File: config.mk
export PLATFORM = asap7
export DESIGN_NAME = cpu_run_ctrl
export DESIGN_NICKNAME = d
export VERILOG_FILES = /design/src/rtl/cpu_run_ctrl_pkg.sv /design/src/rtl/cpu_run_ctrl_btn_debounce.sv /design/src/rtl/cpu_run_ctrl.sv
export SDC_FILE = /design/constraint.sdc
export NUM_CORES = 1
export LEC_CHECK = 0
export BUFFER_PORTS_ARGS = -buffer_cell BUFx4_ASAP7_75t_R
export CAP_MARGIN = 20
export CELL_PAD_IN_SITES_DETAIL_PLACEMENT = 1
export CELL_PAD_IN_SITES_GLOBAL_PLACEMENT = 1
export CORE_ASPECT_RATIO = 1.25
export CORE_MARGIN = 2
export CORE_UTILIZATION = 54
export CORNER = WC
export CTS_BUF_LIST = BUFx4_ASAP7_75t_R
export CTS_CLUSTER_DIAMETER = 20
export CTS_CLUSTER_SIZE = 20
export DETAILED_ROUTE_END_ITERATION = 10
export PLACE_DENSITY = 0.95
export SLEW_MARGIN = 5
export SYNTH_ARGS = -nofsm -noshare
export SYNTH_HDL_FRONTEND = slang
export SYNTH_SLANG_ARGS = --single-unit
File: constraint.sdc
# times in ps, capacitances in fF
create_clock -name clk -period 1030 [get_ports clk]
set_input_delay 103 -clock clk [delete_from_list [all_inputs] [get_ports clk]]
set_output_delay 103 -clock clk [all_outputs]
set_load 2 [all_outputs]
File: src/rtl/cpu_run_ctrl_pkg.sv
// Shared definitions for the CPU execution controller.
//  run_mode_t   : controller state, encoded exactly as it appears on the mode/LED output
//  BTN_*        : bit positions of the step, run/pause and cpu-reset buttons in btn[2:0]
//  eff_rate     : clamps the 5-bit rate select to the divider width
package cpu_run_ctrl_pkg;

    typedef enum logic [1:0] {
        RUN        = 2'b01,
        PAUSE      = 2'b10,
        RESET_HOLD = 2'b11
    } run_mode_t;

    localparam int BTN_STEP   = 0;
    localparam int BTN_TOGGLE = 1;
    localparam int BTN_RESET  = 2;

    // Effective divider exponent: min(rate, width).
    function automatic int eff_rate(input logic [4:0] rate, input int width);
        int r;
        r = int'(rate);
        if (r > width) begin
            return width;
        end else begin
            return r;
        end
    endfunction

endpackage

File: src/rtl/cpu_run_ctrl_btn_debounce.sv
// Push-button debouncer with press detection.
//  clk      : system clock
//  reset_n  : asynchronous active-low reset (button treated as released)
//  btn_n    : raw active-low button
//  press    : registered one-cycle pulse on each accepted released->pressed change
// The raw level is synchronised through two flops and inverted; a new level is
// accepted only after DEBOUNCE_CYCLES consecutive cycles that differ from the
// currently accepted level. Releases are accepted silently.
module cpu_run_ctrl_btn_debounce #(
    parameter int DEBOUNCE_CYCLES = 500000
) (
    input  logic clk,
    input  logic reset_n,
    input  logic btn_n,
    output logic press
);

    localparam int CW = $clog2(DEBOUNCE_CYCLES + 1);
    localparam logic [CW-1:0] CNT_LAST = CW'(DEBOUNCE_CYCLES - 1);

    logic [1:0]    sync_r;
    logic          stable_r;
    logic [CW-1:0] cnt_r;
    logic          press_r;
    logic          level_s;

    // Synchronised, active-high pressed level.
    always_comb begin
        level_s = ~sync_r[1];
    end

    // Synchroniser, stability counter and press pulse.
    always_ff @(posedge clk or negedge reset_n) begin
        if (!reset_n) begin
            sync_r   <= 2'b11;
            stable_r <= 1'b0;
            cnt_r    <= '0;
            press_r  <= 1'b0;
        end else begin
            sync_r  <= {sync_r[0], btn_n};
            press_r <= 1'b0;
            if (level_s == stable_r) begin
                cnt_r <= '0;
            end else if (cnt_r == CNT_LAST) begin
                // Level held long enough: accept it; only a press emits a pulse.
                stable_r <= level_s;
                cnt_r    <= '0;
                press_r  <= level_s;
            end else begin
                cnt_r <= cnt_r + CW'(1);
            end
        end
    end

    assign press = press_r;

endmodule

File: src/rtl/cpu_run_ctrl.sv
// Execution controller for the Hack Computer core.
//  clk, reset_n : system clock, asynchronous active-low reset
//  btn[2:0]     : raw active-low buttons: [0] step, [1] run/pause toggle, [2] cpu reset
//  rate[4:0]    : free-run period select, period = 2^min(rate,PRESCALE_W) cycles
//  bp_en        : breakpoint enable
//  bp_addr[14:0]: breakpoint PC
//  pc[14:0]     : current CPU program counter
//  cpu_en       : registered one-cycle clock-enable pulse to the CPU
//  cpu_reset    : registered active-high CPU reset
//  mode[1:0]    : current run_mode_t encoding
//  inst_count   : instructions executed since the last CPU reset (wraps)
module cpu_run_ctrl
    import cpu_run_ctrl_pkg::*;
#(
    parameter int DEBOUNCE_CYCLES = 500000,
    parameter int PRESCALE_W      = 24,
    parameter int RESET_CYCLES    = 4
) (
    input  logic        clk,
    input  logic        reset_n,
    input  logic [2:0]  btn,
    input  logic [4:0]  rate,
    input  logic        bp_en,
    input  logic [14:0] bp_addr,
    input  logic [14:0] pc,
    output logic        cpu_en,
    output logic        cpu_reset,
    output logic [1:0]  mode,
    output logic [15:0] inst_count
);

    localparam int HW = $clog2(RESET_CYCLES + 1);
    localparam logic [HW-1:0] HOLD_LAST = HW'(RESET_CYCLES - 1);

    logic [2:0]            press_s;
    run_mode_t             state_r, state_next_s;
    run_mode_t             ret_mode_r, ret_mode_next_s;
    logic [HW-1:0]         hold_cnt_r, hold_cnt_next_s;
    logic [PRESCALE_W-1:0] div_r, div_next_s, term_s;
    logic                  skip_bp_r, skip_bp_next_s;
    logic                  cpu_en_r, cpu_en_next_s;
    logic                  cpu_reset_r, cpu_reset_next_s;
    logic                  inst_clr_s;
    logic                  bp_hit_s;
    logic [15:0]           inst_count_r;

    cpu_run_ctrl_btn_debounce #(.DEBOUNCE_CYCLES(DEBOUNCE_CYCLES)) u_db_step (
        .clk     (clk),
        .reset_n (reset_n),
        .btn_n   (btn[BTN_STEP]),
        .press   (press_s[BTN_STEP])
    );

    cpu_run_ctrl_btn_debounce #(.DEBOUNCE_CYCLES(DEBOUNCE_CYCLES)) u_db_toggle (
        .clk     (clk),
        .reset_n (reset_n),
        .btn_n   (btn[BTN_TOGGLE]),
        .press   (press_s[BTN_TOGGLE])
    );

    cpu_run_ctrl_btn_debounce #(.DEBOUNCE_CYCLES(DEBOUNCE_CYCLES)) u_db_reset (
        .clk     (clk),
        .reset_n (reset_n),
        .btn_n   (btn[BTN_RESET]),
        .press   (press_s[BTN_RESET])
    );

    // Divider terminal value 2^r-1 and breakpoint match.
    always_comb begin
        int eff;
        eff    = eff_rate(rate, PRESCALE_W);
        term_s = '0;
        for (int i = 0; i < PRESCALE_W; i++) begin
            term_s[i] = (i < eff);
        end
        bp_hit_s = bp_en && (pc == bp_addr) && !skip_bp_r;
    end

    // Next-state and next-output decision; pulse priority is reset > toggle > step.
    always_comb begin
        state_next_s     = state_r;
        ret_mode_next_s  = ret_mode_r;
        hold_cnt_next_s  = hold_cnt_r;
        div_next_s       = div_r;
        skip_bp_next_s   = skip_bp_r;
        cpu_en_next_s    = 1'b0;
        cpu_reset_next_s = 1'b0;
        inst_clr_s       = 1'b0;

        if (press_s[BTN_RESET]) begin
            state_next_s     = RESET_HOLD;
            hold_cnt_next_s  = '0;
            div_next_s       = '0;
            cpu_en_next_s    = 1'b1;
            cpu_reset_next_s = 1'b1;
            inst_clr_s       = 1'b1;
            // A reset during the hold must not lose the mode to return to.
            if (state_r != RESET_HOLD) begin
                ret_mode_next_s = state_r;
            end else begin
                ret_mode_next_s = ret_mode_r;
            end
        end else begin
            case (state_r)
                RESET_HOLD: begin
                    if (hold_cnt_r == HOLD_LAST) begin
                        state_next_s    = ret_mode_r;
                        hold_cnt_next_s = '0;
                    end else begin
                        cpu_en_next_s    = 1'b1;
                        cpu_reset_next_s = 1'b1;
                        hold_cnt_next_s  = hold_cnt_r + HW'(1);
                    end
                end
                RUN: begin
                    if (press_s[BTN_TOGGLE]) begin
                        state_next_s = PAUSE;
                        div_next_s   = '0;
                    end else if (div_r == term_s) begin
                        div_next_s = '0;
                        if (bp_hit_s) begin
                            state_next_s = PAUSE;
                        end else begin
                            cpu_en_next_s  = 1'b1;
                            skip_bp_next_s = 1'b0;
                        end
                    end else begin
                        div_next_s = div_r + PRESCALE_W'(1);
                    end
                end
                PAUSE: begin
                    if (press_s[BTN_TOGGLE]) begin
                        // Resume past a breakpoint the CPU is currently parked on.
                        state_next_s   = RUN;
                        div_next_s     = '0;
                        skip_bp_next_s = 1'b1;
                    end else if (press_s[BTN_STEP]) begin
                        cpu_en_next_s = 1'b1;
                    end else begin
                        cpu_en_next_s = 1'b0;
                    end
                end
                default: begin
                    state_next_s     = RESET_HOLD;
                    hold_cnt_next_s  = '0;
                    cpu_en_next_s    = 1'b1;
                    cpu_reset_next_s = 1'b1;
                end
            endcase
        end
    end

    // State and registered outputs.
    always_ff @(posedge clk or negedge reset_n) begin
        if (!reset_n) begin
            state_r     <= RESET_HOLD;
            ret_mode_r  <= RUN;
            hold_cnt_r  <= '0;
            div_r       <= '0;
            skip_bp_r   <= 1'b0;
            cpu_en_r    <= 1'b1;
            cpu_reset_r <= 1'b1;
        end else begin
            state_r     <= state_next_s;
            ret_mode_r  <= ret_mode_next_s;
            hold_cnt_r  <= hold_cnt_next_s;
            div_r       <= div_next_s;
            skip_bp_r   <= skip_bp_next_s;
            cpu_en_r    <= cpu_en_next_s;
            cpu_reset_r <= cpu_reset_next_s;
        end
    end

    // Instruction counter: counts enables that reach an un-reset CPU.
    always_ff @(posedge clk or negedge reset_n) begin
        if (!reset_n) begin
            inst_count_r <= 16'h0000;
        end else if (inst_clr_s) begin
            inst_count_r <= 16'h0000;
        end else if (cpu_en_r && !cpu_reset_r) begin
            inst_count_r <= inst_count_r + 16'd1;
        end else begin
            inst_count_r <= inst_count_r;
        end
    end

    assign cpu_en     = cpu_en_r;
    assign cpu_reset  = cpu_reset_r;
    assign mode       = state_r;
    assign inst_count = inst_count_r;

endmodule
======== Word-level counts from Yosys, hierarchy flattened ========
Index checks and enable logic that the tools add are counted.
W data, S select, Z words.
operators by class
  reductions and logical operators ........ 16
  multiplexer cells ....................... 46
  add/subtract/negate cells ............... 6
  $lt $le $gt $ge ......................... 25
  equality and inequality tests ........... 22
  bitwise operators ....................... 7
operators with widths
  kind                     number
  $lt A5 B32 Y1 const A    8
  $lt A6 B32 Y1 const A    8
  $lt A4 B32 Y1 const A    4
  $mux W19                 6
  $mux W24                 4
  $lt A3 B32 Y1 const A    2
  $add A19 B1 Y19 const B  3
  $eq A19 B19 Y1 const B   3
  $pmux W24 S2             1
  $lt A1 B32 Y1 const A    1
  $lt A2 B32 Y1 const A    1
  $mux W16                 2
  $add A24 B1 Y24 const B  1
  $eq A24 B24 Y1           1
  $mux W1                  19
  $add A16 B1 Y16 const B  1
  $eq A15 B15 Y1           1
  $mux W2                  6
  $reduce_and A2 Y1        5
  $ne A2 B2 Y1 const B     4
  $ne A4 B2 Y1 const B     2
  $not A1 Y1               7
  $mux W3                  2
  $pmux W2 S3              1
  other kinds (20)         29
word-level totals
  input bits .............................. 41
  output and inout port bits .............. 20
  register bits after elaboration ......... 119

======== Logic depth before layout (Yosys ltp) ========
  word-level depth ........................ 8
  depth in mapped cells ................... 11
  depth with buffers taken out ............ 7

======== By module ========
From an unflattened synthesis, not the netlist that was laid out.
second synthesis, totals
  cell total of the unflattened synthesis .. 745
  area total of the unflattened synthesis .. 108.256 µm²
modules (own cells, without submodules)
  module                                    area each (µm²)  seq. area each (µm²)  cells each  instances
  cpu_run_ctrl                              57.853           18.954                434         1
  cpu_run_ctrl_btn_debounce at u_db_step    17.467           8.719                 107         1
  cpu_run_ctrl_btn_debounce at u_db_reset   17.321           8.719                 109         1
  cpu_run_ctrl_btn_debounce at u_db_toggle  15.615           8.719                 95          1

======== Least setup slack after synthesis ========
OpenSTA, ideal clock, no wires.
  path type ............................... register to register
  start ................................... reg div_r[8]
  end ..................................... reg div_r[23]
  buffers on the path ..................... 0
  required time ........................... 996.2 ps
  setup slack ............................. 435.9 ps
  stages on the path, launching flop included .. 8
  arrival ................................. 560.2 ps
  setup time .............................. 33.8 ps
  cells stage by stage .................... DFFASRHQNx1 > OR5x1 > OR5x1 > AO21x1 > OR5x1 > OR4x1 > XNOR2x2 > AND2x2
on the way
  word-level cells in the longest chain between the ends .. 5
  elaborated cells on any way between the ends .. 6
  those cells by class .................... add/sub: 1; eq/ne: 1; mux: 4
RTL lines
  element                                                   RTL line                                  RTL
  start, declared                                           cpu_run_ctrl.sv:39                        logic [PRESCALE_W-1:0] div_r, div_next_s, term_s;
  start signal, assigned                                    cpu_run_ctrl.sv:167                       div_r <= div_next_s;
  $add A24 B1 Y24 / $eq A24 B24 Y1 (equally long branches)  cpu_run_ctrl.sv:128, cpu_run_ctrl.sv:119
  $mux W24 *                                                cpu_run_ctrl.sv:119                       end else if (div_r == term_s) begin
  $mux W24 *                                                cpu_run_ctrl.sv:116                       if (press_s[BTN_TOGGLE]) begin
  $pmux W24 S2 *                                            cpu_run_ctrl.sv:104                       case (state_r)
  $mux W24 *                                                cpu_run_ctrl.sv:90                        if (press_s[BTN_RESET]) begin
Every way passes the cells marked *; elsewhere a longest branch is shown, timed or not.
A chain may end at the register's enable or synchronous reset.

======== Worst setup path in the final report ========
  start ................................... reg state_r[0] (netlist: mode[0])
  end ..................................... reg div_r[23]
on the way
  word-level cells in the longest chain between the ends .. 3
  elaborated cells on any way between the ends .. 7
  those cells by class .................... eq/ne: 3; mux: 2; reduce/logical: 2
RTL lines
  element                                               RTL line             RTL
  start, declared                                       cpu_run_ctrl.sv:36   run_mode_t state_r, state_next_s;
  start signal, assigned                                cpu_run_ctrl.sv:164  state_r <= state_next_s;
  $eq A2 B2 Y1 / $eq A2 B1 Y1 (equally long branches)   cpu_run_ctrl.sv:104
  $pmux W24 S2, or another cell as far along            cpu_run_ctrl.sv:104
  $mux W24 / $reduce_and A2 Y1 (equally long branches)  --
Several ways; a longest one is shown, not always the timed one.

==> flow_summary.json <==
{
  "outcome": "completed",
  "ys_seq_area_frac": 0.465,
  "area_growth_pct": 15.9,
  "crit_path_end_kind": "register",
  "fill_cells": 1277,
  "setup_tns_ps": 0,
  "post-cts-setup-buffers": 0,
  "via_per_inst": 7.16,
  "fin_worst_skew_ps": 7.68,
  "final_nets": 884,
  "cts_max_level": 4,
  "die_y_um": 19.0,
  "finalCritPeriodShare": 0.659,
  "io_pins": 61,
  "power_density_nw_per_um2": 1380,
  "synth_warnings": 1,
  "clkSlewWorstSetupHoldPaths_ps": 36,
  "rows": 54,
  "io_buffers": 60,
  "irDropWorstVdd_v": 0.000632,
  "coreArea_um2": 173,
  "crit_arrival_ps": 757,
  "die-area_um2": 303,
  "r2r_cells": 7,
  "cts_buffers": 17,
  "synth_cells": 668,
  "grt_pass1_wl_um": 3300,
  "hold_viol": 0,
  "rsz0062_at_grt": "no",
  "cpPeakStageDelay_ps": 162,
  "power_frac_comb": 0.120,
  "p_switching_mw": 0.0554,
  "cts_root_buf": "BUFx4",
  "clkPwrFrac": 0.474,
  "grt_pass1_vias": 6578,
  "rr_startpoint": "mode[0]$_DFFE_PN1P_",
  "layout_min_cycle_time_ps": 678,
  "ys_ff_latch": 119,
  "hold_path.class": "in -> async",
  "worstSetupStartpoint": "mode[0]$_DFFE_PN1P_",
  "cts.sinks": 119,
  "cp-start-kind": "register",
  "critPathTopFamily": "simple AND/OR/NAND/NOR gates",
  "wirelength_um": 2030,
  "cts_tree": "done",
  "ys_types": 33,
  "path_cells": "INVx1 > NAND2x1 > AO21x1 > OR5x1 > OR4x1 > XNOR2x2 > AND2x2",
  "clk_latency_ps": 110,
  "drv_cap": 0,
  "fin_ws_ps": 352,
  "worst-slew-pin-transition_ps": 235,
  "drive_above_1_share": 0.252,
  "diodes": 0,
  "critical_path_class": "reg -> reg",
  "drc": 0,
  "crit_buf_inv": 1,
  "cp.required_ps": 1109,
  "dpl_worst_slack_ps": 364,
  "vias": 6905,
  "antenna_left": 0,
  "slew_violations": 0,
  "dp_hpwl_um": 1470,
  "relSlewSlack": 0.265,
  "fp.dieW_um": 16.0,
  "grt-ovfl-total": 0,
  "cpMaxStageDelayCell": "DFFASRHQNx1",
  "first_iter_violations": 226,
  "clockBufferDepth": 2,
  "firstDrtPassIters": 5,
  "syn_area_um2": 96.9,
  "gp_congestion": 0.567,
  "grt_max_degree": 73,
  "avgRoutedWirePerCell_um": 2.10,
  "grt_util_all_layers": 0.0812,
  "seq_power_share": 0.406,
  "power.leakage_nw": 1170,
  "r2r-end": "div_r[23]$_DFFE_PN0P_",
  "intPower_mw": 0.0981,
  "max_freq_mhz": 1470,
  "most-common-layout-cells": "DFFASRHQNx1, TIEHIx1, AND3x1",
  "ff2ff_setup_slack_ps": 352,
  "start_util": 0.560,
  "avgSynthCellArea_um2": 0.145,
  "fin_util": 0.649,
  "setup_viol": 0,
  "p_sw_frac": 0.358,
  "crit_fanout": 13
}
==> state kept, by name (all words and copies together), names as in the netlist, 2 cells and up <==
register / count
mode: 2
hold_cnt_r: 3
u_db_step.sync_r: 2
u_db_step.cnt_r: 19
div_r: 24
u_db_reset.sync_r: 2
ret_mode_r: 2
u_db_toggle.cnt_r: 19
u_db_reset.cnt_r: 19
u_db_toggle.sync_r: 2
inst_count: 16
==> routing by layer <==
metal | up-vias | global-route usage | routed length [µm]
M7 | - | 0 | 0
M6 | 0 | 0 | 0
M5 | 0 | 0.0176 | 30
M4 | 45 | 0.0200 | 138
M3 | 369 | 0.182 | 1130
M2 | 3955 | 0.172 | 735
M1 | 2536 | - | -
==> final cells by class <==
| type | count | area [µm²] | area share |
|---|---|---|---|
| Clock inverter | 15 | 1.30 | 0.0115 |
| Inverter | 68 | 2.97 | 0.0265 |
| Multi-Input combinational cell | 453 | 46.4 | 0.413 |
| Clock buffer | 17 | 1.74 | 0.0154 |
| Tap cell | 108 | 3.15 | 0.0280 |
| Timing Repair Buffer | 65 | 6.52 | 0.0580 |
| Tie cell | 119 | 5.21 | 0.0463 |
| Sequential cell | 119 | 45.1 | 0.402 |
==> worst register-to-register path, stage delays in order (launching register included) <==
cell and delay, ps:
DFFASRHQNx1 162, INVx1 105, NAND2x1 61, AO21x1 69, OR5x1 101, OR4x1 74
XNOR2x2 48, AND2x2 28
==> how the worst max path moves through the flow <==
stage | end | depth (start not counted)
after floorplan | div_r[23]$_DFFE_PN0P_ | 7
after global placement | div_r[23]$_DFFE_PN0P_ | 7
after detailed placement | div_r[23]$_DFFE_PN0P_ | 7
after CTS | div_r[23]$_DFFE_PN0P_ | 7
after global routing | div_r[23]$_DFFE_PN0P_ | 7
final | div_r[23]$_DFFE_PN0P_ | 7
==> cell usage after synthesis <==
cell type,count,share of area
AND2x2,22,0.020
AND2x4,1,0.0015
AND3x1,91,0.082
AND4x1,10,0.011
AND5x1,1,0.0012
AO21x1,15,0.014
AO221x1,2,0.0030
AO222x2,1,0.0018
AO22x1,5,0.0068
AOI211x1,1,0.0018
AOI21x1,4,0.0048
BUFx2,16,0.012
BUFx3,6,0.0054
BUFx6f,5,0.0075
DFFASRHQNx1,119,0.47
INVx1,68,0.031
NAND2x1,66,0.060
NOR2x1,10,0.0090
NOR3x1,3,0.0050
OA211x2,7,0.0084
OA21x2,21,0.022
OA31x2,1,0.0023
OAI21x1,26,0.031
OAI22x1,5,0.0075
OR2x2,27,0.024
OR3x1,45,0.041
OR4x1,31,0.033
OR5x1,17,0.020
TIEHIx1,1,0.00045
XNOR2x1,1,0.0018
XNOR2x2,18,0.030
XOR2x1,1,0.0018
XOR2x2,21,0.035
==> cells by family (layout without fill, tap and decap cells) <==
kind of cell	count (synthesis)	in the layout	synth area share
simple gates	324	324	0.307
flops	119	119	0.465
buf+inv	95	165	0.0557
compound gates	88	88	0.103
xor+xnor	41	41	0.0682
other cells	1	119	0.000451
==> power by group through the flow <==
stage               Clock (mW)  Combinational, mW  Sequential, mW
floorplan                    0             0.0123          0.0644
global placement             0             0.0178          0.0645
detailed placement           0             0.0181          0.0646
CTS                     0.0742             0.0183          0.0627
global route            0.0780             0.0196          0.0628
finish                  0.0734             0.0186          0.0628
==> through the flow <==
| stage | power, mW | std cells | area, µm² | hold slack (ps) |
|---|---|---|---|---|
| 2_1_floorplan | 0.0767 | 786 | 102 | 60.2 |
| 3_3_place_gp | 0.0823 | 929 | 109 | 67.5 |
| 3_5_place_dp | 0.0827 | 929 | 109 | 68.4 |
| 4_1_cts | 0.155 | 963 | 112 | 0.283 |
| 5_1_grt | 0.160 | 964 | 112 | 15.7 |
| 6_report | 0.155 | 964 | 112 | 21.1 |
==> timing repair <==
action	CTS	global route
endpoints found under the setup margin	0	0
resized for setup	0	0
hold endpoints to repair	2	1
hold buffers	2	1
No activity file was read; power rests on OpenSTA's default activity.
